This design was run with a modified .lib file in place of the original IHP SG13G2 PDK's. Gate delays, capacitances and power were changed (see the excerpt below), so these are not the results of the original IHP SG13G2. The PDK's .lef, .gds and wire RC files are unchanged.

**config.mk**
```make
export PLATFORM = ihp-sg13g2
export DESIGN_NAME = mem_access_unit
export DESIGN_NICKNAME = d
export VERILOG_FILES = /design/src/rtl/mem_access_pkg.sv /design/src/rtl/load_format.sv /design/src/rtl/mem_access_unit.sv
export SDC_FILE = /design/constraint.sdc
export NUM_CORES = 1
export LEC_CHECK = 0
export ABC_CLOCK_PERIOD_IN_PS = 1100
export BUFFER_PORTS_ARGS = -buffer_cell sg13g2_buf_2
export CORE_MARGIN = 20
export CORE_UTILIZATION = 52
export CTS_BUF_LIST = sg13g2_buf_8
export CTS_CLUSTER_SIZE = 7
export DETAILED_ROUTE_END_ITERATION = 7
export HOLD_SLACK_MARGIN = 0.1
export LIB_FILES = /design/modified/sg13g2_stdcell_typ_1p20V_25C.lib
export PLACE_DENSITY = 0.83
export SETUP_SLACK_MARGIN = 0.5
export SYNTH_ARGS = -nofsm -noshare
export SYNTH_HDL_FRONTEND = slang
export SYNTH_SLANG_ARGS = --single-unit
```
**constraint.sdc**
```tcl
create_clock -name Clock -period 1.1 [get_ports Clock]
set_input_delay 0.22 -clock Clock [delete_from_list [all_inputs] [get_ports Clock]]
set_output_delay 0.22 -clock Clock [all_outputs]
set_load 0.01 [all_outputs]
```
**src/rtl/mem_access_pkg.sv**
```systemverilog
// rtl/mem_access_pkg.sv - shared types, funct3 codes and size mask for the data-memory access stage
package mem_access_pkg;

  typedef enum logic [1:0] {
    S_IDLE = 2'd0,
    S_REQ1 = 2'd1,
    S_REQ2 = 2'd2,
    S_DONE = 2'd3
  } state_e;

  localparam logic [2:0] F3_B  = 3'b000;
  localparam logic [2:0] F3_H  = 3'b001;
  localparam logic [2:0] F3_W  = 3'b010;
  localparam logic [2:0] F3_BU = 3'b100;
  localparam logic [2:0] F3_HU = 3'b101;

  // Byte-lane mask for an access of the given size, anchored at lane 0.
  function automatic logic [3:0] size_mask(input logic [1:0] size);
    case (size)
      2'b00:   size_mask = 4'b0001;
      2'b01:   size_mask = 4'b0011;
      default: size_mask = 4'b1111;
    endcase
  endfunction

endpackage

```
**src/rtl/load_format.sv**
```systemverilog
// rtl/load_format.sv - extracts byte/half/word from the merged read window and sign/zero extends it
module load_format
  import mem_access_pkg::*;
(
  input  logic [63:0] window_i,
  input  logic [1:0]  offset_i,
  input  logic [2:0]  funct3_i,
  output logic [31:0] data_o
);

  logic [31:0] shifted;

  always_comb begin
    shifted = 32'(window_i >> {offset_i, 3'b000});
    case (funct3_i)
      F3_B:    data_o = {{24{shifted[7]}}, shifted[7:0]};
      F3_BU:   data_o = {24'b0, shifted[7:0]};
      F3_H:    data_o = {{16{shifted[15]}}, shifted[15:0]};
      F3_HU:   data_o = {16'b0, shifted[15:0]};
      default: data_o = shifted;
    endcase
  end

endmodule

```
**src/rtl/mem_access_unit.sv**
```systemverilog
// rtl/mem_access_unit.sv - MEM stage load/store FSM over a req/ack bus; MEM_ACCESS_MISALIGNED_EN enables split misaligned accesses
module mem_access_unit
  import mem_access_pkg::*;
(
  input  logic        Clock,
  input  logic        nReset,
  input  logic        ex_valid,
  input  logic [4:0]  ex_rd,
  input  logic [31:0] ex_result,
  input  logic [31:0] ex_store_data,
  input  logic        ex_mem_read,
  input  logic        ex_mem_write,
  input  logic [2:0]  ex_funct3,
  input  logic        ex_Wreg,
  output logic        stall,
  output logic [4:0]  rd,
  output logic [31:0] result,
  output logic [31:0] memOut,
  output logic        Wreg,
  output logic        fault,
  output logic        dmem_req,
  output logic        dmem_we,
  output logic [31:0] dmem_addr,
  output logic [3:0]  dmem_be,
  output logic [31:0] dmem_wdata,
  input  logic        dmem_ack,
  input  logic [31:0] dmem_rdata
);

  state_e      state_q, state_d;
  logic [4:0]  rd_q, rd_d;
  logic [31:0] result_q, result_d;
  logic [31:0] sdata_q, sdata_d;
  logic [31:0] lo_q, lo_d;
  logic [2:0]  f3_q, f3_d;
  logic        wreg_q, wreg_d;
  logic        load_q, load_d;
  logic        fault_q, fault_d;

  logic        mem_op;
  logic        legal;
  logic        aligned;
  logic [3:0]  be_lo;
  logic [31:0] wd_lo;
  logic [63:0] window;
  logic [31:0] load_data;
  logic [31:0] word_addr;

  assign mem_op    = ex_valid & (ex_mem_read | ex_mem_write);
  assign word_addr = {result_q[31:2], 2'b00};

  always_comb begin
    case (ex_funct3)
      F3_B, F3_H, F3_W: legal = 1'b1;
      F3_BU, F3_HU:     legal = ex_mem_read;
      default:          legal = 1'b0;
    endcase
  end

`ifdef MEM_ACCESS_MISALIGNED_EN
  logic [31:0] hi_q, hi_d;
  logic [7:0]  be_wide;
  logic [63:0] wd_wide;
  logic [3:0]  be_hi;
  logic [31:0] wd_hi;
  logic        split;

  // Lanes pushed past byte 3 belong to the following word.
  assign be_wide = {4'b0, size_mask(f3_q[1:0])} << result_q[1:0];
  assign wd_wide = {32'b0, sdata_q} << {result_q[1:0], 3'b000};
  assign be_lo   = be_wide[3:0];
  assign be_hi   = be_wide[7:4];
  assign wd_lo   = wd_wide[31:0];
  assign wd_hi   = wd_wide[63:32];
  assign split   = |be_hi;
  assign aligned = 1'b1;
  assign window  = {hi_q, lo_q};
`else
  assign be_lo  = size_mask(f3_q[1:0]) << result_q[1:0];
  assign wd_lo  = sdata_q << {result_q[1:0], 3'b000};
  assign window = {32'b0, lo_q};

  always_comb begin
    case (ex_funct3[1:0])
      2'b01:   aligned = ~ex_result[0];
      2'b10:   aligned = (ex_result[1:0] == 2'b00);
      default: aligned = 1'b1;
    endcase
  end
`endif

  load_format u_load_format (
    .window_i (window),
    .offset_i (result_q[1:0]),
    .funct3_i (f3_q),
    .data_o   (load_data)
  );

  always_comb begin
    state_d    = state_q;
    rd_d       = rd_q;
    result_d   = result_q;
    sdata_d    = sdata_q;
    lo_d       = lo_q;
    f3_d       = f3_q;
    wreg_d     = wreg_q;
    load_d     = load_q;
    fault_d    = fault_q;
`ifdef MEM_ACCESS_MISALIGNED_EN
    hi_d       = hi_q;
`endif
    stall      = 1'b0;
    rd         = rd_q;
    result     = result_q;
    memOut     = 32'b0;
    Wreg       = 1'b0;
    fault      = 1'b0;
    dmem_req   = 1'b0;
    dmem_we    = 1'b0;
    dmem_addr  = 32'b0;
    dmem_be    = 4'b0;
    dmem_wdata = 32'b0;

    case (state_q)
      S_IDLE: begin
        rd     = ex_rd;
        result = ex_result;
        Wreg   = ex_Wreg & ex_valid;
        if (mem_op) begin
          stall    = 1'b1;
          Wreg     = 1'b0;
          rd_d     = ex_rd;
          result_d = ex_result;
          sdata_d  = ex_store_data;
          f3_d     = ex_funct3;
          wreg_d   = ex_Wreg;
          load_d   = ex_mem_read;
          fault_d  = ~(legal & aligned);
          state_d  = (legal & aligned) ? S_REQ1 : S_DONE;
        end
      end
      S_REQ1: begin
        stall      = 1'b1;
        dmem_req   = 1'b1;
        dmem_we    = ~load_q;
        dmem_addr  = word_addr;
        dmem_be    = be_lo;
        dmem_wdata = load_q ? 32'b0 : wd_lo;
        if (dmem_ack) begin
          lo_d = dmem_rdata;
`ifdef MEM_ACCESS_MISALIGNED_EN
          state_d = split ? S_REQ2 : S_DONE;
`else
          state_d = S_DONE;
`endif
        end
      end
`ifdef MEM_ACCESS_MISALIGNED_EN
      S_REQ2: begin
        stall      = 1'b1;
        dmem_req   = 1'b1;
        dmem_we    = ~load_q;
        dmem_addr  = word_addr + 32'd4;
        dmem_be    = be_hi;
        dmem_wdata = load_q ? 32'b0 : wd_hi;
        if (dmem_ack) begin
          hi_d    = dmem_rdata;
          state_d = S_DONE;
        end
      end
`endif
      S_DONE: begin
        memOut  = (load_q & ~fault_q) ? load_data : 32'b0;
        Wreg    = wreg_q & load_q & ~fault_q;
        fault   = fault_q;
        state_d = S_IDLE;
      end
      default: state_d = S_IDLE;
    endcase
  end

  always_ff @(posedge Clock or negedge nReset) begin
    if (!nReset) begin
      state_q  <= S_IDLE;
      rd_q     <= 5'b0;
      result_q <= 32'b0;
      sdata_q  <= 32'b0;
      lo_q     <= 32'b0;
      f3_q     <= 3'b0;
      wreg_q   <= 1'b0;
      load_q   <= 1'b0;
      fault_q  <= 1'b0;
`ifdef MEM_ACCESS_MISALIGNED_EN
      hi_q     <= 32'b0;
`endif
    end else begin
      state_q  <= state_d;
      rd_q     <= rd_d;
      result_q <= result_d;
      sdata_q  <= sdata_d;
      lo_q     <= lo_d;
      f3_q     <= f3_d;
      wreg_q   <= wreg_d;
      load_q   <= load_d;
      fault_q  <= fault_d;
`ifdef MEM_ACCESS_MISALIGNED_EN
      hi_q     <= hi_d;
`endif
    end
  end

endmodule

```
**ihp-sg13g2_excerpts/config.mk**
```make
# From ihp-sg13g2/config.mk (excerpt)
# A value set with ?= is a default, which the design's own settings replace.
export DONT_USE_CELLS += \
sg13g2_lgcp_1 \
sg13g2_sighold \
sg13g2_slgcp_1 \
sg13g2_dfrbp_2
export MIN_ROUTING_LAYER    ?= Metal2
export MAX_ROUTING_LAYER    ?= Metal5
```
**ihp-sg13g2_excerpts/tech.lef**
```lef
# From ihp-sg13g2/lef/sg13g2_tech.lef (excerpt)
LAYER Metal1
  TYPE ROUTING ;
  DIRECTION HORIZONTAL ;
  PITCH 0.42 ;
  WIDTH 0.16 ;
END Metal1
LAYER Metal2
  TYPE ROUTING ;
  DIRECTION VERTICAL ;
  PITCH 0.48 ;
  WIDTH 0.20 ;
END Metal2
LAYER Metal3
  TYPE ROUTING ;
  DIRECTION HORIZONTAL ;
  PITCH 0.42 ;
  WIDTH 0.20 ;
END Metal3
LAYER Metal4
  TYPE ROUTING ;
  DIRECTION VERTICAL ;
  PITCH 0.48 ;
  WIDTH 0.20 ;
END Metal4
LAYER Metal5
  TYPE ROUTING ;
  DIRECTION HORIZONTAL ;
  PITCH 0.42 ;
  WIDTH 0.20 ;
END Metal5
# From ihp-sg13g2/lef/sg13g2_stdcell.lef (excerpt)
SITE CoreSite
  CLASS CORE ;
  SIZE 0.48 BY 3.78 ;
END CoreSite
```
**ihp-sg13g2_excerpts/setRC.tcl**
```tcl
# From ihp-sg13g2/setRC.tcl (excerpt)
# kohm/um and pF/um, for estimates until the routed wires are extracted.
set_layer_rc -layer Metal2 -resistance 2.53519E-03 -capacitance 1.69121E-04
set_layer_rc -layer Metal3 -resistance 1.54329E-03 -capacitance 1.82832E-04
set_layer_rc -layer Metal4 -resistance 6.31424E-04 -capacitance 1.66454E-04
set_layer_rc -layer Metal5 -resistance 6.84051E-04 -capacitance 8.57431E-05
set_wire_rc -signal -resistance 2.07259E-03 -capacitance 1.73072E-04
set_wire_rc -clock -resistance 2.48603E-03 -capacitance 1.44812E-04
```
**ihp-sg13g2_excerpts/modified/cells.lib**
```liberty
/* modified .lib: these are not the original PDK's values */
/* An excerpt, not the whole library; the values are the modified ones that the flow read. Cells:
   for some kinds of gate, the type with the most instances after synthesis of run 1. It also covers
   part of the worst setup path after layout of run 1. Delay tables are given for some arcs of that
   path, cut to the rows and columns near its slews and loads. Of an arc's conditions, only those
   that set its delay on the path are kept. Further tables are examples, with their first few index
   points only. Other cells, attributes and tables are omitted. */
/* /design/modified/sg13g2_stdcell_typ_1p20V_25C.lib (modified) */
library (sg13g2_stdcell_typ_1p20V_25C) {
  delay_model : table_lookup;
  capacitive_load_unit (1,pf);
  leakage_power_unit : "1pW";
  time_unit : "1ns";
  voltage_unit : "1V";
  nom_voltage : 1.2;
  power_lut_template (POWER_7x7ds1) {
    variable_1 : input_transition_time;
    variable_2 : total_output_net_capacitance;
  }
  lu_table_template (TIMING_DELAY_7x7ds1) {
    variable_1 : input_net_transition;
    variable_2 : total_output_net_capacitance;
  }
  power_lut_template (passive_POWER_7x1ds1) {
    variable_1 : input_transition_time;
  }
  cell (sg13g2_a21o_1) {
    area : 12.7008;
    cell_leakage_power : 288.099;
    pin (X) {
      direction : "output";
      function : "((A1*A2)+B1)";
    }
    pin (A1) {
      direction : "input";
      capacitance : 0.00271758;
      rise_capacitance : 0.00270998;
      fall_capacitance : 0.00272519;
    }
    pin (A2) {
      direction : "input";
      capacitance : 0.00280734;
      rise_capacitance : 0.00285139;
      fall_capacitance : 0.00276328;
    }
    pin (B1) {
      direction : "input";
      capacitance : 0.00263163;
      rise_capacitance : 0.00269596;
      fall_capacitance : 0.00256731;
    }
  }
  cell (sg13g2_a21o_2) {
    area : 14.5152;
    pin (X) {
      direction : "output";
      function : "((A1*A2)+B1)";
      timing () {
        related_pin : "B1";
        timing_sense : positive_unate;
        timing_type : combinational;
        when : "(A1 * !A2)";
        cell_fall (TIMING_DELAY_7x7ds1) {
          index_1 ("0.0186, 0.0966");
          index_2 ("0.0468, 0.078");
          values ( \
            "0.129301, 0.154442", \
            "0.152436, 0.177734" \
          );
        }
      }
    }
    pin (A1) {
      direction : "input";
      capacitance : 0.00289873;
      rise_capacitance : 0.00286464;
      fall_capacitance : 0.00293283;
    }
    pin (A2) {
      direction : "input";
      capacitance : 0.00289238;
      rise_capacitance : 0.00291945;
      fall_capacitance : 0.00286531;
    }
    pin (B1) {
      direction : "input";
      capacitance : 0.00274853;
      rise_capacitance : 0.00279527;
      fall_capacitance : 0.00270179;
    }
  }
  cell (sg13g2_and2_1) {
    area : 9.072;
    cell_leakage_power : 181.645;
    pin (X) {
      direction : "output";
      function : "(A*B)";
      timing () {
        related_pin : "B";
        timing_sense : positive_unate;
        timing_type : combinational;
        cell_rise (TIMING_DELAY_7x7ds1) {
          index_1 ("0.0186, 0.0966, 0.174");
          index_2 ("0.001, 0.0234, 0.039");
          values ( \
            "0.0772422, 0.152281, 0.199794", \
            "0.110942, 0.186841, 0.234415", \
            "0.133917, 0.211122, 0.258758" \
          );
        }
      }
      internal_power () {
        related_pin : "B";
        rise_power (POWER_7x7ds1) {
          index_1 ("0.0186, 0.0966, 0.174");
          index_2 ("0.001, 0.0234");
          values ( \
            "0.00707219, 0.00743644", \
            "0.00684907, 0.00717514", \
            "0.00680842, 0.00708023" \
          );
        }
      }
    }
    pin (A) {
      direction : "input";
      capacitance : 0.00310192;
      rise_capacitance : 0.00310413;
      fall_capacitance : 0.0030997;
    }
    pin (B) {
      direction : "input";
      capacitance : 0.00309407;
      rise_capacitance : 0.00315919;
      fall_capacitance : 0.00302894;
    }
  }
  cell (sg13g2_buf_1) {
    area : 7.2576;
    cell_leakage_power : 129.071;
    pin (X) {
      direction : "output";
      function : "A";
      timing () {
        related_pin : "A";
        timing_sense : positive_unate;
        timing_type : combinational;
        cell_fall (TIMING_DELAY_7x7ds1) {
          index_1 ("0.0186, 0.0966");
          index_2 ("0.001, 0.0234");
          values ( \
            "0.0484824, 0.0992597", \
            "0.0786428, 0.130765" \
          );
        }
      }
    }
    pin (A) {
      direction : "input";
      capacitance : 0.00233129;
      rise_capacitance : 0.00236151;
      fall_capacitance : 0.00230107;
    }
  }
  cell (sg13g2_dfrbpq_1) {
    area : 48.9888;
    cell_leakage_power : 1158.87;
    pin (Q) {
      direction : "output";
      function : "IQ";
    }
    pin (CLK) {
      direction : "input";
      capacitance : 0.00310204;
      rise_capacitance : 0.00332567;
      fall_capacitance : 0.00284114;
      internal_power () {
        rise_power (passive_POWER_7x1ds1) {
          index_1 ("0.0186, 0.0966");
          values ( \
            "0.0134771, 0.0130058" \
          );
        }
      }
    }
    pin (D) {
      direction : "input";
      capacitance : 0.00158997;
      rise_capacitance : 0.00157867;
      fall_capacitance : 0.00160129;
    }
    pin (RESET_B) {
      direction : "input";
      capacitance : 0.00569706;
      rise_capacitance : 0.00570818;
      fall_capacitance : 0.00568779;
    }
    ff (IQ,IQN) {
      clear : "RESET_B'";
      clocked_on : "CLK";
      next_state : "D";
    }
  }
  cell (sg13g2_dfrbpq_2) {
    area : 50.8032;
    pin (Q) {
      direction : "output";
      function : "IQ";
      timing () {
        related_pin : "CLK";
        timing_sense : non_unate;
        timing_type : rising_edge;
        cell_rise (TIMING_DELAY_7x7ds1) {
          index_1 ("0.0186, 0.0966");
          index_2 ("0.001, 0.0468");
          values ( \
            "0.108861, 0.155509", \
            "0.133268, 0.17991" \
          );
        }
      }
    }
    pin (CLK) {
      direction : "input";
      capacitance : 0.00311255;
      rise_capacitance : 0.00333656;
      fall_capacitance : 0.0028512;
    }
    pin (D) {
      direction : "input";
      capacitance : 0.00159407;
      rise_capacitance : 0.00158293;
      fall_capacitance : 0.00160523;
    }
    pin (RESET_B) {
      direction : "input";
      capacitance : 0.00574641;
      rise_capacitance : 0.00575801;
      fall_capacitance : 0.00573674;
    }
    ff (IQ,IQN) {
      clear : "RESET_B'";
      clocked_on : "CLK";
      next_state : "D";
    }
  }
  cell (sg13g2_inv_1) {
    area : 5.4432;
    cell_leakage_power : 71.8236;
    pin (Y) {
      direction : "output";
      function : "!(A)";
      timing () {
        related_pin : "A";
        timing_sense : negative_unate;
        timing_type : combinational;
        cell_rise (TIMING_DELAY_7x7ds1) {
          index_1 ("0.0186, 0.0966");
          index_2 ("0.001, 0.0234, 0.039");
          values ( \
            "0.0127501, 0.0526361, 0.0794449", \
            "0.0246967, 0.078975, 0.106852" \
          );
        }
      }
    }
    pin (A) {
      direction : "input";
      capacitance : 0.00372769;
      rise_capacitance : 0.00379496;
      fall_capacitance : 0.00366042;
    }
  }
  cell (sg13g2_mux2_1) {
    area : 18.144;
    cell_leakage_power : 362.118;
    pin (X) {
      direction : "output";
      function : "(!S*A0)+(S*A1)";
      timing () {
        related_pin : "A0";
        timing_sense : positive_unate;
        timing_type : combinational;
        cell_rise (TIMING_DELAY_7x7ds1) {
          index_1 ("0.0186, 0.0966");
          index_2 ("0.001, 0.0234, 0.039");
          values ( \
            "0.0785401, 0.148746, 0.192875", \
            "0.113845, 0.184382, 0.228606" \
          );
        }
      }
      internal_power () {
        related_pin : "S";
        rise_power (POWER_7x7ds1) {
          index_1 ("0.0186, 0.0966");
          index_2 ("0.001, 0.0234, 0.039");
          values ( \
            "0.0122536, 0.0127674, 0.0128046", \
            "0.0121303, 0.0126181, 0.0126969" \
          );
        }
      }
    }
    pin (A0) {
      direction : "input";
      capacitance : 0.00291958;
      rise_capacitance : 0.00296416;
      fall_capacitance : 0.00287498;
    }
    pin (A1) {
      direction : "input";
      capacitance : 0.00302884;
      rise_capacitance : 0.00307325;
      fall_capacitance : 0.00298444;
    }
    pin (S) {
      direction : "input";
      capacitance : 0.00530283;
      rise_capacitance : 0.00535142;
      fall_capacitance : 0.00525423;
    }
  }
  cell (sg13g2_nand2_1) {
    area : 7.2576;
    cell_leakage_power : 83.683;
    pin (Y) {
      direction : "output";
      function : "!(A*B)";
    }
    pin (A) {
      direction : "input";
      capacitance : 0.00328996;
      rise_capacitance : 0.00333751;
      fall_capacitance : 0.00324241;
    }
    pin (B) {
      direction : "input";
      capacitance : 0.00339506;
      rise_capacitance : 0.00352947;
      fall_capacitance : 0.00326063;
    }
  }
  cell (sg13g2_nand3_1) {
    area : 9.072;
    pin (Y) {
      direction : "output";
      function : "!(A*B*C)";
      timing () {
        related_pin : "B";
        timing_sense : negative_unate;
        timing_type : combinational;
        cell_fall (TIMING_DELAY_7x7ds1) {
          index_1 ("0.0186, 0.0966");
          index_2 ("0.001, 0.0234");
          values ( \
            "0.0378535, 0.133937", \
            "0.0563036, 0.158376" \
          );
        }
      }
    }
    pin (A) {
      direction : "input";
      capacitance : 0.00328294;
      rise_capacitance : 0.00332394;
      fall_capacitance : 0.00324193;
    }
    pin (B) {
      direction : "input";
      capacitance : 0.00343082;
      rise_capacitance : 0.003551;
      fall_capacitance : 0.00331064;
    }
    pin (C) {
      direction : "input";
      capacitance : 0.00339625;
      rise_capacitance : 0.00353428;
      fall_capacitance : 0.00325822;
    }
  }
  cell (sg13g2_nor2_1) {
    area : 7.2576;
    cell_leakage_power : 106.971;
    pin (Y) {
      direction : "output";
      function : "!(A+B)";
    }
    pin (A) {
      direction : "input";
      capacitance : 0.00261498;
      rise_capacitance : 0.00259047;
      fall_capacitance : 0.00263949;
    }
    pin (B) {
      direction : "input";
      capacitance : 0.00251039;
      rise_capacitance : 0.00257378;
      fall_capacitance : 0.00244699;
    }
  }
  cell (sg13g2_nor2_2) {
    area : 10.8864;
    pin (Y) {
      direction : "output";
      function : "!(A+B)";
      timing () {
        related_pin : "B";
        timing_sense : negative_unate;
        timing_type : combinational;
        cell_rise (TIMING_DELAY_7x7ds1) {
          index_1 ("0.0186, 0.0966");
          index_2 ("0.001, 0.0234");
          values ( \
            "0.0201896, 0.0645562", \
            "0.0335302, 0.0866073" \
          );
        }
      }
    }
    pin (A) {
      direction : "input";
      capacitance : 0.00499086;
      rise_capacitance : 0.00495154;
      fall_capacitance : 0.00503017;
    }
    pin (B) {
      direction : "input";
      capacitance : 0.00481972;
      rise_capacitance : 0.00494596;
      fall_capacitance : 0.00469346;
    }
  }
  cell (sg13g2_o21ai_1) {
    area : 9.072;
    cell_leakage_power : 263.411;
    pin (Y) {
      direction : "output";
      function : "!((A1+A2)*B1)";
      timing () {
        related_pin : "A1";
        timing_sense : negative_unate;
        timing_type : combinational;
        cell_rise (TIMING_DELAY_7x7ds1) {
          index_1 ("0.0186, 0.0966, 0.174");
          index_2 ("0.001, 0.0234");
          values ( \
            "0.0454522, 0.152066", \
            "0.0648368, 0.174102", \
            "0.0774411, 0.19296" \
          );
        }
      }
    }
    pin (A1) {
      direction : "input";
      capacitance : 0.00340527;
      rise_capacitance : 0.00349882;
      fall_capacitance : 0.00331171;
    }
    pin (A2) {
      direction : "input";
      capacitance : 0.00337401;
      rise_capacitance : 0.00356282;
      fall_capacitance : 0.0031852;
    }
    pin (B1) {
      direction : "input";
      capacitance : 0.00324173;
      rise_capacitance : 0.00333262;
      fall_capacitance : 0.00315084;
    }
  }
  cell (sg13g2_or4_1) {
    area : 14.5152;
    cell_leakage_power : 152.654;
    pin (X) {
      direction : "output";
      function : "(A+B+C+D)";
      timing () {
        related_pin : "A";
        timing_sense : positive_unate;
        timing_type : combinational;
        cell_rise (TIMING_DELAY_7x7ds1) {
          index_1 ("0.0186, 0.0966");
          index_2 ("0.001, 0.0234, 0.039");
          values ( \
            "0.059444, 0.120728, 0.159611", \
            "0.0973544, 0.158504, 0.1974" \
          );
        }
      }
    }
    pin (A) {
      direction : "input";
      capacitance : 0.0031313;
      rise_capacitance : 0.00314723;
      fall_capacitance : 0.00311536;
    }
    pin (B) {
      direction : "input";
      capacitance : 0.00302155;
      rise_capacitance : 0.00306402;
      fall_capacitance : 0.00297909;
    }
    pin (C) {
      direction : "input";
      capacitance : 0.00298191;
      rise_capacitance : 0.0030436;
      fall_capacitance : 0.00292024;
    }
    pin (D) {
      direction : "input";
      capacitance : 0.00288257;
      rise_capacitance : 0.00300875;
      fall_capacitance : 0.00275639;
    }
  }
  cell (sg13g2_tielo) {
    area : 7.2576;
    cell_leakage_power : 102.391;
    pin (L_LO) {
      direction : "output";
      function : "0";
    }
  }
}
```
The following results are with the modified .lib, not the original.
==> The excerpt's cells in the synthesized netlist of run 1 <==
{ "synth_cells_by_type": {"columns": ["cell", "count", "area_um2"], "rows": [
  ["mux2_1", 181, 3284.1],
  ["dfrbpq_1", 109, 5339.8],
  ["and2_1", 48, 435.5],
  ["nor2_1", 36, 261.3],
  ["buf_1", 20, 145.2],
  ["a21o_1", 18, 228.6],
  ["nand2_1", 15, 108.9],
  ["o21ai_1", 11, 99.8],
  ["inv_1", 7, 38.1],
  ["nand3_1", 2, 18.1],
  ["or4_1", 1, 14.5],
  ["nor2_2", 1, 10.9],
  ["tielo", 1, 7.3],
  ["types not in the excerpt (21)", 99, 1164.5],
  ["total", 549, 11156.4]
]} }

==> Worst setup path after layout of run 1, arc by arc <==
Loads are pin plus wire capacitance. Wire resistance can move a delay away from a plain table lookup.
{ "layout_launch": {"path_type": "reg2out", "launch_clock_arrival_ns": 0.2096} }
{ "layout_path_arcs": {"columns": ["cell", "pins", "edges", "wire_delay_in_ns", "input_transition_ns", "load_pF", "arc_delay_ns"], "rows": [
  ["dfrbpq_2", "CLK to Q", "rise to rise", 0.0000, 0.0301, 0.0196, 0.1313],
  ["and2_1", "B to X", "rise to rise", 0.0003, 0.0339, 0.0095, 0.1124],
  ["buf_2", "A to X", "rise to rise", 0.0001, 0.0548, 0.0094, 0.0794],
  ["nand3_1", "B to Y", "rise to fall", 0.0001, 0.0291, 0.0131, 0.0925],
  ["buf_8", "A to X", "fall to fall", 0.0001, 0.0933, 0.0303, 0.1002],
  ["buf_1", "A to X", "fall to fall", 0.0007, 0.0263, 0.0086, 0.0688],
  ["a21o_2", "B1 to X", "fall to fall", 0.0001, 0.0329, 0.0507, 0.1360],
  ["nor2_2", "B to Y", "fall to rise", 0.0008, 0.0659, 0.0168, 0.0631],
  ["buf_8", "A to X", "rise to rise", 0.0004, 0.0586, 0.0178, 0.0753]
]} }
{ "layout_path_end": {"t_arrival_ns": 1.0714, "required_time_ns": 0.8800, "path_slack_ns": -0.1914} }

The following results are with the modified .lib, not the original.
==> metrics, run 1 <==
CTS Buf Count 17; crit path kind reg -> out; Hold WC Path Type in -> reg; final worst slack -0.191 ns; clock sinks 109; Post-Synthesis Cells 549; CTS Root Cell buf_8; run status finished with violations; GPL Wtd Cong 0.626; Worst Clk Skew 0.00512 ns; Starting DRT DRC Count 536; All-Layer GR Usage 11.9%; diode count 0; synth unique cells 34; Final TNS setup -16.63 ns; global-route wire length before repair 45.9 mm; vias 5979; DP Cell Count 858; Rows 38; GRT overflow 0; CP Data Arrival Time 1.07 ns; largest fanout on the critical path 7; Min Clock Period, post-route 1.29 ns; DRC viols 0; DR WL/cell 35.3 µm; share of the cycle needed by the critical path after routing 117%; fillers 617; Die Ht 186 µm; worst-margin pin slew 0.248 ns; area occupied by multi-input gates 0.00554 mm²; antenna-violating nets left 0; Worst-Skew Late Latency 0.21 ns; Crit. End Element output pin; Hold WS 0.167 ns; unrepaired setup endpoints after global routing true; DP Wirelength 23.4 mm; die area 0.0348 mm²; synth warn 1; Slew Limit Headroom 90.1%; synthesized area 0.0112 mm²; vias per inst 6.13; Lkg Pwr 677 nW; register area share after synthesis 47.9%; Area growth, synth to finish 57.7%; hold bufs inserted after CTS 0; Starting Density 53.2%; Ports 253; total wire length 34.4 mm; Well Taps 0; dominant cell type by area after synthesis dfrbpq_1; Synth area leaders dfrbpq_1 (48%), mux2_1 (29%), and2_1 (3.9%); Final #Nets 1073; critical path required time 0.88 ns; initial antenna violation count 0; Seq cells post-synth 109; Seq. cell area 0.00535 mm²; share of layout cells above drive strength 1 46.5%; Tot Pwr 30.9 mW; Metal2 Wirelength 18.1 mm; Layout Cells excl Fill 975; number of max-slew violations in the final report 0; # setup viols final 139; core footprint 0.0210 mm²; pins over their fanout limit 1; Buffers on Ports 250; Metal3 wire len 14.4 mm; CTS tree done; DR WL Metal4 1.84 mm; Clock Path Buffers 2; PD cells 1750 mW/mm²; Mean Syn Cell Area 20.3 µm²; Hold Vio Cnt, Final 0; f_max 0.774 GHz; vias in the first global route 5944; H-tree levels 4; Die X 186 µm; largest net degree at the start of global routing 17; failing checks max-fanout violations, negative setup slack; top cell type's share of synthesized area 47.9%; Max-Cap Viols 0; worst vdd ir 29600 µV; clock transition at the registers of the reported paths 0.03 ns; DR pass1 iterations 5; crit path launch type flop; ys flop type dfrbpq_1
-- timing repair --
action,CTS,global route
setup buffers,54,31
setup endpoints to repair,246,257
pin swaps,19,47
resized for setup,164,84
-- layout make-up --
type,instances,area share [%]
repair buffers,438,34.9
multi-input cells,386,31.5
flip-flops and latches,109,30.4
clock buffers,17,2.28
clock inverters,15,0.464
inverters,8,0.361
tie cells,2,0.0825
-- synth_stat cells, types with 2 or more instances --
cell      instances
a21o_1           18
a21oi_1           9
nor3_1           20
nor4_2            2
nand4_1           2
inv_1             7
buf_2            17
nor2b_1           9
a22oi_1           9
dfrbpq_1        109
mux2_1          181
buf_8             3
buf_4             4
nor2_1           36
nand3_1           2
a221oi_1         10
nor3_2            2
and2_1           48
o21ai_1          11
buf_1            20
nand2b_1          3
nand2_1          15
-- registers in the layout, indices dropped and copies added, names as in the netlist --
| signal | cells |
|---|---|
| f3_q | 3 |
| fault_q | 1 |
| lo_q | 32 |
| load_q | 1 |
| rd_q | 5 |
| result_q | 32 |
| sdata_q | 32 |
| state_q | 2 |
| wreg_q | 1 |
-- cells in the final DEF, fill, tap and decap left out, types with 8 or more instances in the layout --
cell	Yosys	routed
nand2_1	15	9
a221oi_1	10	10
buf_8	3	85
buf_1	20	68
nor2_2	1	16
a21o_1	18	17
buf_16	1	35
buf_2	17	259
dfrbpq_1	109	105
nor3_2	2	20
inv_1	7	20
buf_4	4	8
a22oi_1	9	9
nor2_1	36	21
o21ai_1	11	11
and2_1	48	47
mux2_1	181	181
-- stage by stage --
step | worst slack [ns] | instance area, µm² | utilization, %
2_1_floorplan | 0.188 | 12000 | -
3_3_place_gp | 0.0792 | 14000 | 67.0
3_5_place_dp | 0.0280 | 14000 | 67.0
4_1_cts | -0.160 | 16500 | 78.6
5_1_grt | -0.247 | 17600 | 84.0
6_report | -0.191 | 17600 | 84.0
-- per-layer routing --
layer | part of all wire (%) | global-route usage [%] | vias up
Metal2 | 53 | 29.9 | 2830
Metal1 | - | - | 2869
Metal3 | 42 | 18.5 | 277
Metal5 | 0.090 | 0 | -
Metal4 | 5.4 | 0.458 | 3
-- logic make-up after synthesis --
logic type | synth area share, %
other | 0.0651
AOI/OAI and AO/OA | 5.85
muxes | 30.0
DFF | 47.9
buffers and inverters | 4.65
and+or+nand+nor | 11.6
-- report_power, final --
group	total (mW)	switching, mW	internal, mW
clock	2.86	1.08	1.78
sequential	11.1	1.23	9.89
combinational	16.9	5.08	11.8
-- worst max-delay path: stages, from the launching register on --
cell      delay, ns
dfrbpq_2       0.13
and2_1         0.11
buf_2          0.08
nand3_1        0.09
buf_8          0.10
buf_1          0.07
a21o_2         0.14
nor2_2         0.06
buf_8          0.08
-- final timing paths --
path	startpoint	endpoint	slack, ns	cells after the start
min	dmem_ack	state_q[1]$_DFFE_PN0P_	0.17	3
max	state_q[0]$_DFFE_PN0P_	memOut[13]	-0.19	8
min reg2reg	load_q$_DFFE_PN0P_	load_q$_DFFE_PN0P_	0.22	2
min in group asynchronous	nReset	rd_q[4]$_DFFE_PN0P_	0.30	2
max in group asynchronous	nReset	lo_q[27]$_DFFE_PN0P_	0.53	3
max reg2reg	state_q[1]$_DFFE_PN0P_	sdata_q[16]$_DFFE_PN0P_	0.02	11
Note: power is estimated with default switching activity, not from simulation.
==> run 2, diff against run 1 <==
CORE_UTILIZATION = 53   (was 52)
MAX_ROUTING_LAYER = Metal4   (was default)
SYNTH_HIERARCHICAL = 1   (was default)
The following results are with the modified .lib, not the original.
==> run 2 against run 1 <==
The run still ends with max-fanout violations, negative setup slack unresolved. Global-route usage grew 5.1 points. Non-clock buffer count is 16 lower. Register-to-register slack got worse by 0.04 ns. Highest routed layer is now Metal4. Sequential power about the same. Total power grew 10%. Routed wire length rose by 6.4%.
==> metrics, run 2 <==
Synth area leaders dfrbpq_1 (44%), mux2_1 (25%), mux4_1 (11%); top cell type's share of synthesized area 43.5% (-4.3 points); Hold WC Path Type in -> reg; unrepaired setup endpoints after global routing true; commonest non-fill, non-tap cell in the layout buf_2; Lkg Pwr 712 nW (+5.1%); All-Layer GR Usage 17.0% (+5.1 points); Worst-Skew Late Latency 0.22 ns (about the same); crit path kind reg -> out; CTS Buf Count 17 (unchanged); synthesized area 0.0123 mm² (+9.9%); vias in the first global route 6454 (+8.6%); share of layout cells above drive strength 1 43.9% (-2.5 points); Worst path top cell family by delay simple AND/OR/NAND/NOR gates; pins over their fanout limit 1 (unchanged); GRT overflow 0 (unchanged); antenna-violating nets left 0 (unchanged); Post-Synthesis Cells 560 (+2.0%); global-route wire length before repair 50.9 mm (+11%); largest net degree at the start of global routing 17 (unchanged); share of the cycle needed by the critical path after routing 127% (+9.4 points); placed inst area 0.0155 mm² (+10%); DR pass1 iterations 5 (unchanged); die area 0.0369 mm² (+6.2%); Area growth, synth to finish 53.3%; count leader, synth mux2_1; multiplexer share of the synthesized area 35.4% (+5.5 points); Seq cells post-synth 109 (unchanged); top post-synthesis cells by count mux2_1 (167), dfrbpq_1 (109), and2_1 (95); Tot Pwr 34.1 mW (+10%); total wire length 36.6 mm (+6.4%); vias 6333 (+5.9%); complex-gate fraction of the synthesized area 3.96% (-1.9 points); dominant cell type by area after synthesis dfrbpq_1; biggest regs lo_q: 32 flops, result_q: 32 flops, sdata_q: 32 flops; Hold Vio Cnt, Final 0 (unchanged); Buf/Inv on CP 2 (-2); DRC viols 0 (unchanged); Well Taps 0 (unchanged); clock transition at the registers of the reported paths 0.04 ns (about the same); clock sinks 109 (unchanged); diode count 0 (unchanged); simple-gate share of the synthesized area 11.2% (-0.46 points); H-tree levels 4 (unchanged); f_max 0.717 GHz (-7.4%); crit path launch type flop; DR WL/cell 36.1 µm (+2.4%); largest family of logic cells by synthesized area multiplexers; GPL Wtd Cong 0.783 (+25%); PD cells 1810 mW/mm² (+3.4%); Worst Clk Skew 0.0103 ns (+0.00522 ns); core footprint 0.0224 mm² (+6.7%); Layout Cell Area excl Fill 0.0188 mm² (+6.8%); Clock Path Buffers 2 (unchanged); initial antenna violation count 0 (unchanged); Final #Nets 1112 (+3.6%); number of max-slew violations in the final report 0 (unchanged); CTS tree done; failing checks max-fanout violations, negative setup slack; Mean Syn Cell Area 21.9 µm² (+7.8%); worst-margin pin slew 0.209 ns (-0.0394 ns); Starting Density 54.9% (+1.6 points); Die Ht 192 µm (+3.0%); crit path cell chain buf_8 -> mux4_1 -> and2_2 -> a21o_1 -> and2_1 -> buf_2; Worst path slowest cell mux4_1; Min Clock Period, post-route 1.39 ns (+0.104 ns); Die X 192 µm (+3.0%); most frequent cells in the layout buf_2 (270), mux2_1 (166), dfrbpq_1 (103); Rows 39 (+2.6%); Max stage delay on crit path 0.25 ns (+0.11 ns); XOR/XNOR Fraction of Synth Area 0% (unchanged); pre-CTS setup slack 0.00384 ns (-0.0241 ns); register area share after synthesis 43.5% (-4.3 points); CP Data Arrival Time 1.17 ns (+0.10 ns); DP Wirelength 24.7 mm (+5.9%); Crit. End Element output pin; run status finished with violations; CTS Root Cell buf_8; Starting DRT DRC Count 467 (-13%); Max-Cap Viols 0 (unchanged); vias per inst 6.25 (+1.9%); worst vdd ir 18500 µV (-38%); ys flop type dfrbpq_1; Slew Limit Headroom 91.7% (+1.6 points); # setup viols final 142 (+2.2%); synth warn 4 (+3); largest fanout on the critical path 8 (+1); Buffers on Ports 250 (unchanged); synth unique cells 31 (-8.8%); final worst slack -0.295 ns (-0.104 ns); Ports 253 (unchanged); critical path required time 0.88 ns (about the same)
run 2: path summary, 6_finish.rpt:
path,startpoint,endpoint,slack [ns],cells past startpoint
setup / recovery,result_q[0]$_DFFE_PN0P_,memOut[13],-0.29,6
hold / removal,ex_store_data[26],sdata_q[26]$_DFFE_PN0P_,0.17,2
setup reg to reg,state_q[0]$_DFFE_PN0P_,lo_q[28]$_DFFE_PN0P_,-0.02,12
hold reg to reg,rd_q[2]$_DFFE_PN0P_,rd_q[2]$_DFFE_PN0P_,0.24,1
max in group asynchronous,nReset,rd_q[4]$_DFFE_PN0P_,0.53,4
min in group asynchronous,nReset,rd_q[0]$_DFFE_PN0P_,0.23,1
run 2: stage by stage:
stage / setup TNS, ns / hold WS, ns / std cells / util [%]
final: -15.77 / 0.172 / 1013 / 84.1
after global routing: -24.91 / 0.151 / 1013 / 84.1
after CTS: -11.61 / 0.159 / 1002 / 80.8
after detailed placement: 0 / 0.236 / 910 / 69.1
after global placement: 0 / 0.233 / 909 / 69.1
after floorplan: 0 / 0.224 / 610 / -
run 2: worst register-to-register path, delay by kind of cell, from the launching register on:
kind                   cells  stage delay, ns
flip-flops                 1            0.13
multiplexers               1            0.15
buffers and inverters      9            0.61
AND/OR/NAND/NOR            2            0.15
run 2: routing by layer:
layer | part of all wire [%] | wire, µm | track usage [%] | vias to the layer above
Metal1 | - | - | - | 2993
Metal2 | 55 | 20300 | 32.5 | 3122
Metal3 | 41 | 14800 | 17.8 | 218
Metal4 | 4.0 | 1450 | 0.244 | 0
Metal5 | 0 | 0 | - | -
run 2: repair_timing:
item,4_1_cts,5_1_grt
pin swaps,39,14
hold buffers,0,0
setup buffers,61,11
gates resized for setup,169,58
setup endpoints to repair,271,269
run 2: layout make-up:
class                      count  area [µm²]
sequential                   109        5350
clock buffer                  17         401
clock inverter                14        76.2
tie                           51         370
inverter                       5        47.2
timing repair buffer         422        6170
multi-input combinational    395        6390
fill                         684        3560
run 2: logic make-up after synthesis:
logic type / Yosys count
AOI/OAI and AO/OA: 41
buffers and inverters: 55
DFF: 109
muxes: 202
other: 1
and+or+nand+nor: 152
run 2: power breakdown:
group          internal (mW)  total, mW  switching, mW
logic                   14.2       19.9           5.69
clock network           1.78       2.88           1.10
registers               9.91       11.3           1.38
==> run 3, diff against run 2 <==
ABC_CLOCK_PERIOD_IN_PS = 1150   (was 1100)
CORE_UTILIZATION = 48   (was 53)
PLACE_DENSITY = 0.79   (was 0.83)
clock period = 1.15 ns   (was 1.1 ns; I/O delays follow)
The following results are with the modified .lib, not the original.
==> run 3 against run 2 <==
The run still ends with max-fanout violations, negative setup slack unresolved. Critical endpoint is now memOut[9]. Cell area decreased by 0.37%. Clock skew is 0.0039 ns lower. Via count decreased by 5.2%. Register-to-register slack improved by 0.06 ns. Clock power fell by 4%. Critical path depth is 1 lower. First-iteration DRC count is 26% lower. Largest cell class unchanged. Total power decreased by 6.0%.
==> metrics, run 3 (synthesis gave the netlist of run 2 again) <==
run status finished with violations; failing checks max-fanout violations, negative setup slack; vias in the first global route 5980 (-7.3%); crit path kind reg -> out; core footprint 0.0247 mm² (+10%); DR pass1 iterations 5 (unchanged); area occupied by multi-input gates 0.00638 mm² (-0.14%); Clock Path Buffers 2 (unchanged); H-tree levels 4 (unchanged); share of the cycle needed by the critical path after routing 116%; global-route wire length before repair 45.7 mm (-10%); CTS Buf Count 17 (unchanged); Hold WC Path Type in -> reg; Buffers on Ports 250 (unchanged); number of max-slew violations in the final report 0 (unchanged); Final #Nets 1105 (-0.63%); GRT overflow 0 (unchanged); Clk pwr share 8.6% (about the same); Crit. End Element output pin; Min Clock Period, post-route 1.33 ns; GPL Wtd Cong 0.783 (about the same); Die X 200 µm (+4.0%); Metal2 Wirelength 18.3 mm (-9.6%); Rows 41 (+5.1%); worst-margin pin slew 0.219 ns (+0.0101 ns); DR WL/cell 34.0 µm (-5.9%); fillers 895 (+31%); Starting Density 49.7% (-5.2 points); largest net degree at the start of global routing 17 (unchanged); vias per inst 5.96 (-4.6%); PD cells 1710 mW/mm² (-5.6%); Lkg Pwr 961 nW (+35%); DR WL Metal4 1.56 mm (+7.9%); unrepaired setup endpoints after global routing true; Die Ht 200 µm (+4.0%); Max-Cap Viols 0 (unchanged); Area growth, synth to finish 52.8%; Final TNS setup -7.00 ns (+8.77 ns); Ports 253 (unchanged); DRC viols 0 (unchanged); diode count 0 (unchanged); clock transition at the registers of the reported paths 0.04 ns (about the same); Hold Vio Cnt, Final 0 (unchanged); Reg power frac 33.6% (+0.5 points); top sig layer Metal4; Metal3 wire len 14.3 mm (-3.5%); initial antenna violation count 0 (unchanged); Hold WS 0.182 ns (+0.0108 ns); die area 0.0399 mm² (+8.2%); Well Taps 0 (unchanged); Starting DRT DRC Count 345 (-26%); All-Layer GR Usage 14.2% (-2.8 points); biggest regs lo_q: 32 flops, result_q: 32 flops, sdata_q: 32 flops; # setup viols final 68 (-52%); Worst Clk Skew 0.00643 ns (-0.00391 ns); Logic pwr share 57.7% (-0.7 points); CTS tree done; crit path launch type flop; share of layout cells above drive strength 1 43.6% (-0.33 points); Worst-Skew Late Latency 0.22 ns (about the same); critical path required time 0.92 ns (+0.04 ns); clock sinks 109 (unchanged); f_max 0.749 GHz; worst vdd ir 30900 µV (+67%); Tot Pwr 32.0 mW (-6.0%); Seq. cell area 0.00536 mm² (+0.10%); CTS Root Cell buf_8; pins over their fanout limit 1 (unchanged); sw power 7.46 mW (-8.8%); total wire length 34.2 mm (-6.4%); commonest non-fill, non-tap cell in the layout buf_2; Int Pwr 24.6 mW (-5.1%); largest fanout on the critical path 8 (unchanged); CP Data Arrival Time 1.10 ns (-0.07 ns); DP Wirelength 23.9 mm (-3.5%); antenna-violating nets left 0 (unchanged); most frequent cells in the layout buf_2 (265), mux2_1 (167), dfrbpq_1 (100); Slew Limit Headroom 91.3% (-0.40 points); final worst slack -0.184 ns (+0.111 ns); vias 6003 (-5.2%); Sw Share 23.3% (-0.71 points)
## run 3: cell count changes in the layout (fill, tap and decap cells not counted), sizes merged
cell  change
inv       +1
buf       -7
## run 3: power by group through the flow
stage	clock network (mW)	logic (mW)	registers, mW
floorplan	0	10.8	10.2
global placement	0	12.0	10.7
detailed placement	0	12.2	10.7
CTS	2.73	16.7	10.7
global route	2.90	19.2	11.0
finish	2.76	18.5	10.8
## run 3: repair_timing
action,in CTS,in global routing
pin swaps,38,16
gates resized for setup,179,49
setup buffers,44,26
hold buffers,0,0
endpoints found under the setup margin,249,249
endpoints found under the hold margin,0,0
## run 3: cell type report
type / count / share of cell area, %
inverter: 5 / 0.320
clock inverter: 15 / 0.436
multi-input combinational: 395 / 34.0
timing repair buffer: 415 / 32.5
sequential: 109 / 28.6
tie: 51 / 1.98
clock buffer: 17 / 2.14
## run 3: path summary, 6_finish.rpt
check                                         from                  endpoint  slack (ns)  depth (start not counted)
min in group asynchronous                   nReset  result_q[10]$_DFFE_PN0P_        0.35                          2
max in group asynchronous                   nReset      lo_q[28]$_DFFE_PN0P_        0.54                          3
max                        result_q[0]$_DFFE_PN0P_                 memOut[9]       -0.18                          5
min reg2reg                sdata_q[28]$_DFFE_PN0P_   sdata_q[28]$_DFFE_PN0P_        0.24                          1
min                                 dmem_rdata[18]      lo_q[18]$_DFFE_PN0P_        0.18                          2
max reg2reg                 state_q[1]$_DFFE_PN0P_  result_q[25]$_DFFE_PN0P_        0.04                         11
## run 3: layer usage
| metal | up-vias | global-route usage [%] |
|---|---|---|
| Metal5 | - | - |
| Metal4 | 0 | 0.213 |
| Metal3 | 230 | 15.6 |
| Metal2 | 2807 | 26.3 |
| Metal1 | 2966 | - |
## run 3: stage by stage
stage / setup WS (ns) / cells / utilization (%) / area (µm²)
floorplan: 0.131 / 610 / - / 13600
global placement: 0.0425 / 905 / 62.0 / 15300
detailed placement: 0.0299 / 905 / 62.0 / 15300
CTS: -0.160 / 981 / 72.9 / 18000
global route: -0.236 / 1007 / 75.9 / 18700
finish: -0.184 / 1007 / 75.9 / 18700
## run 3: worst max-delay path, cell delays in order (launching register included)
cell and delay [ns]:
dfrbpq_2 0.17, mux4_1 0.27, and2_2 0.16, a21o_1 0.10, and2_1 0.09, buf_2 0.09
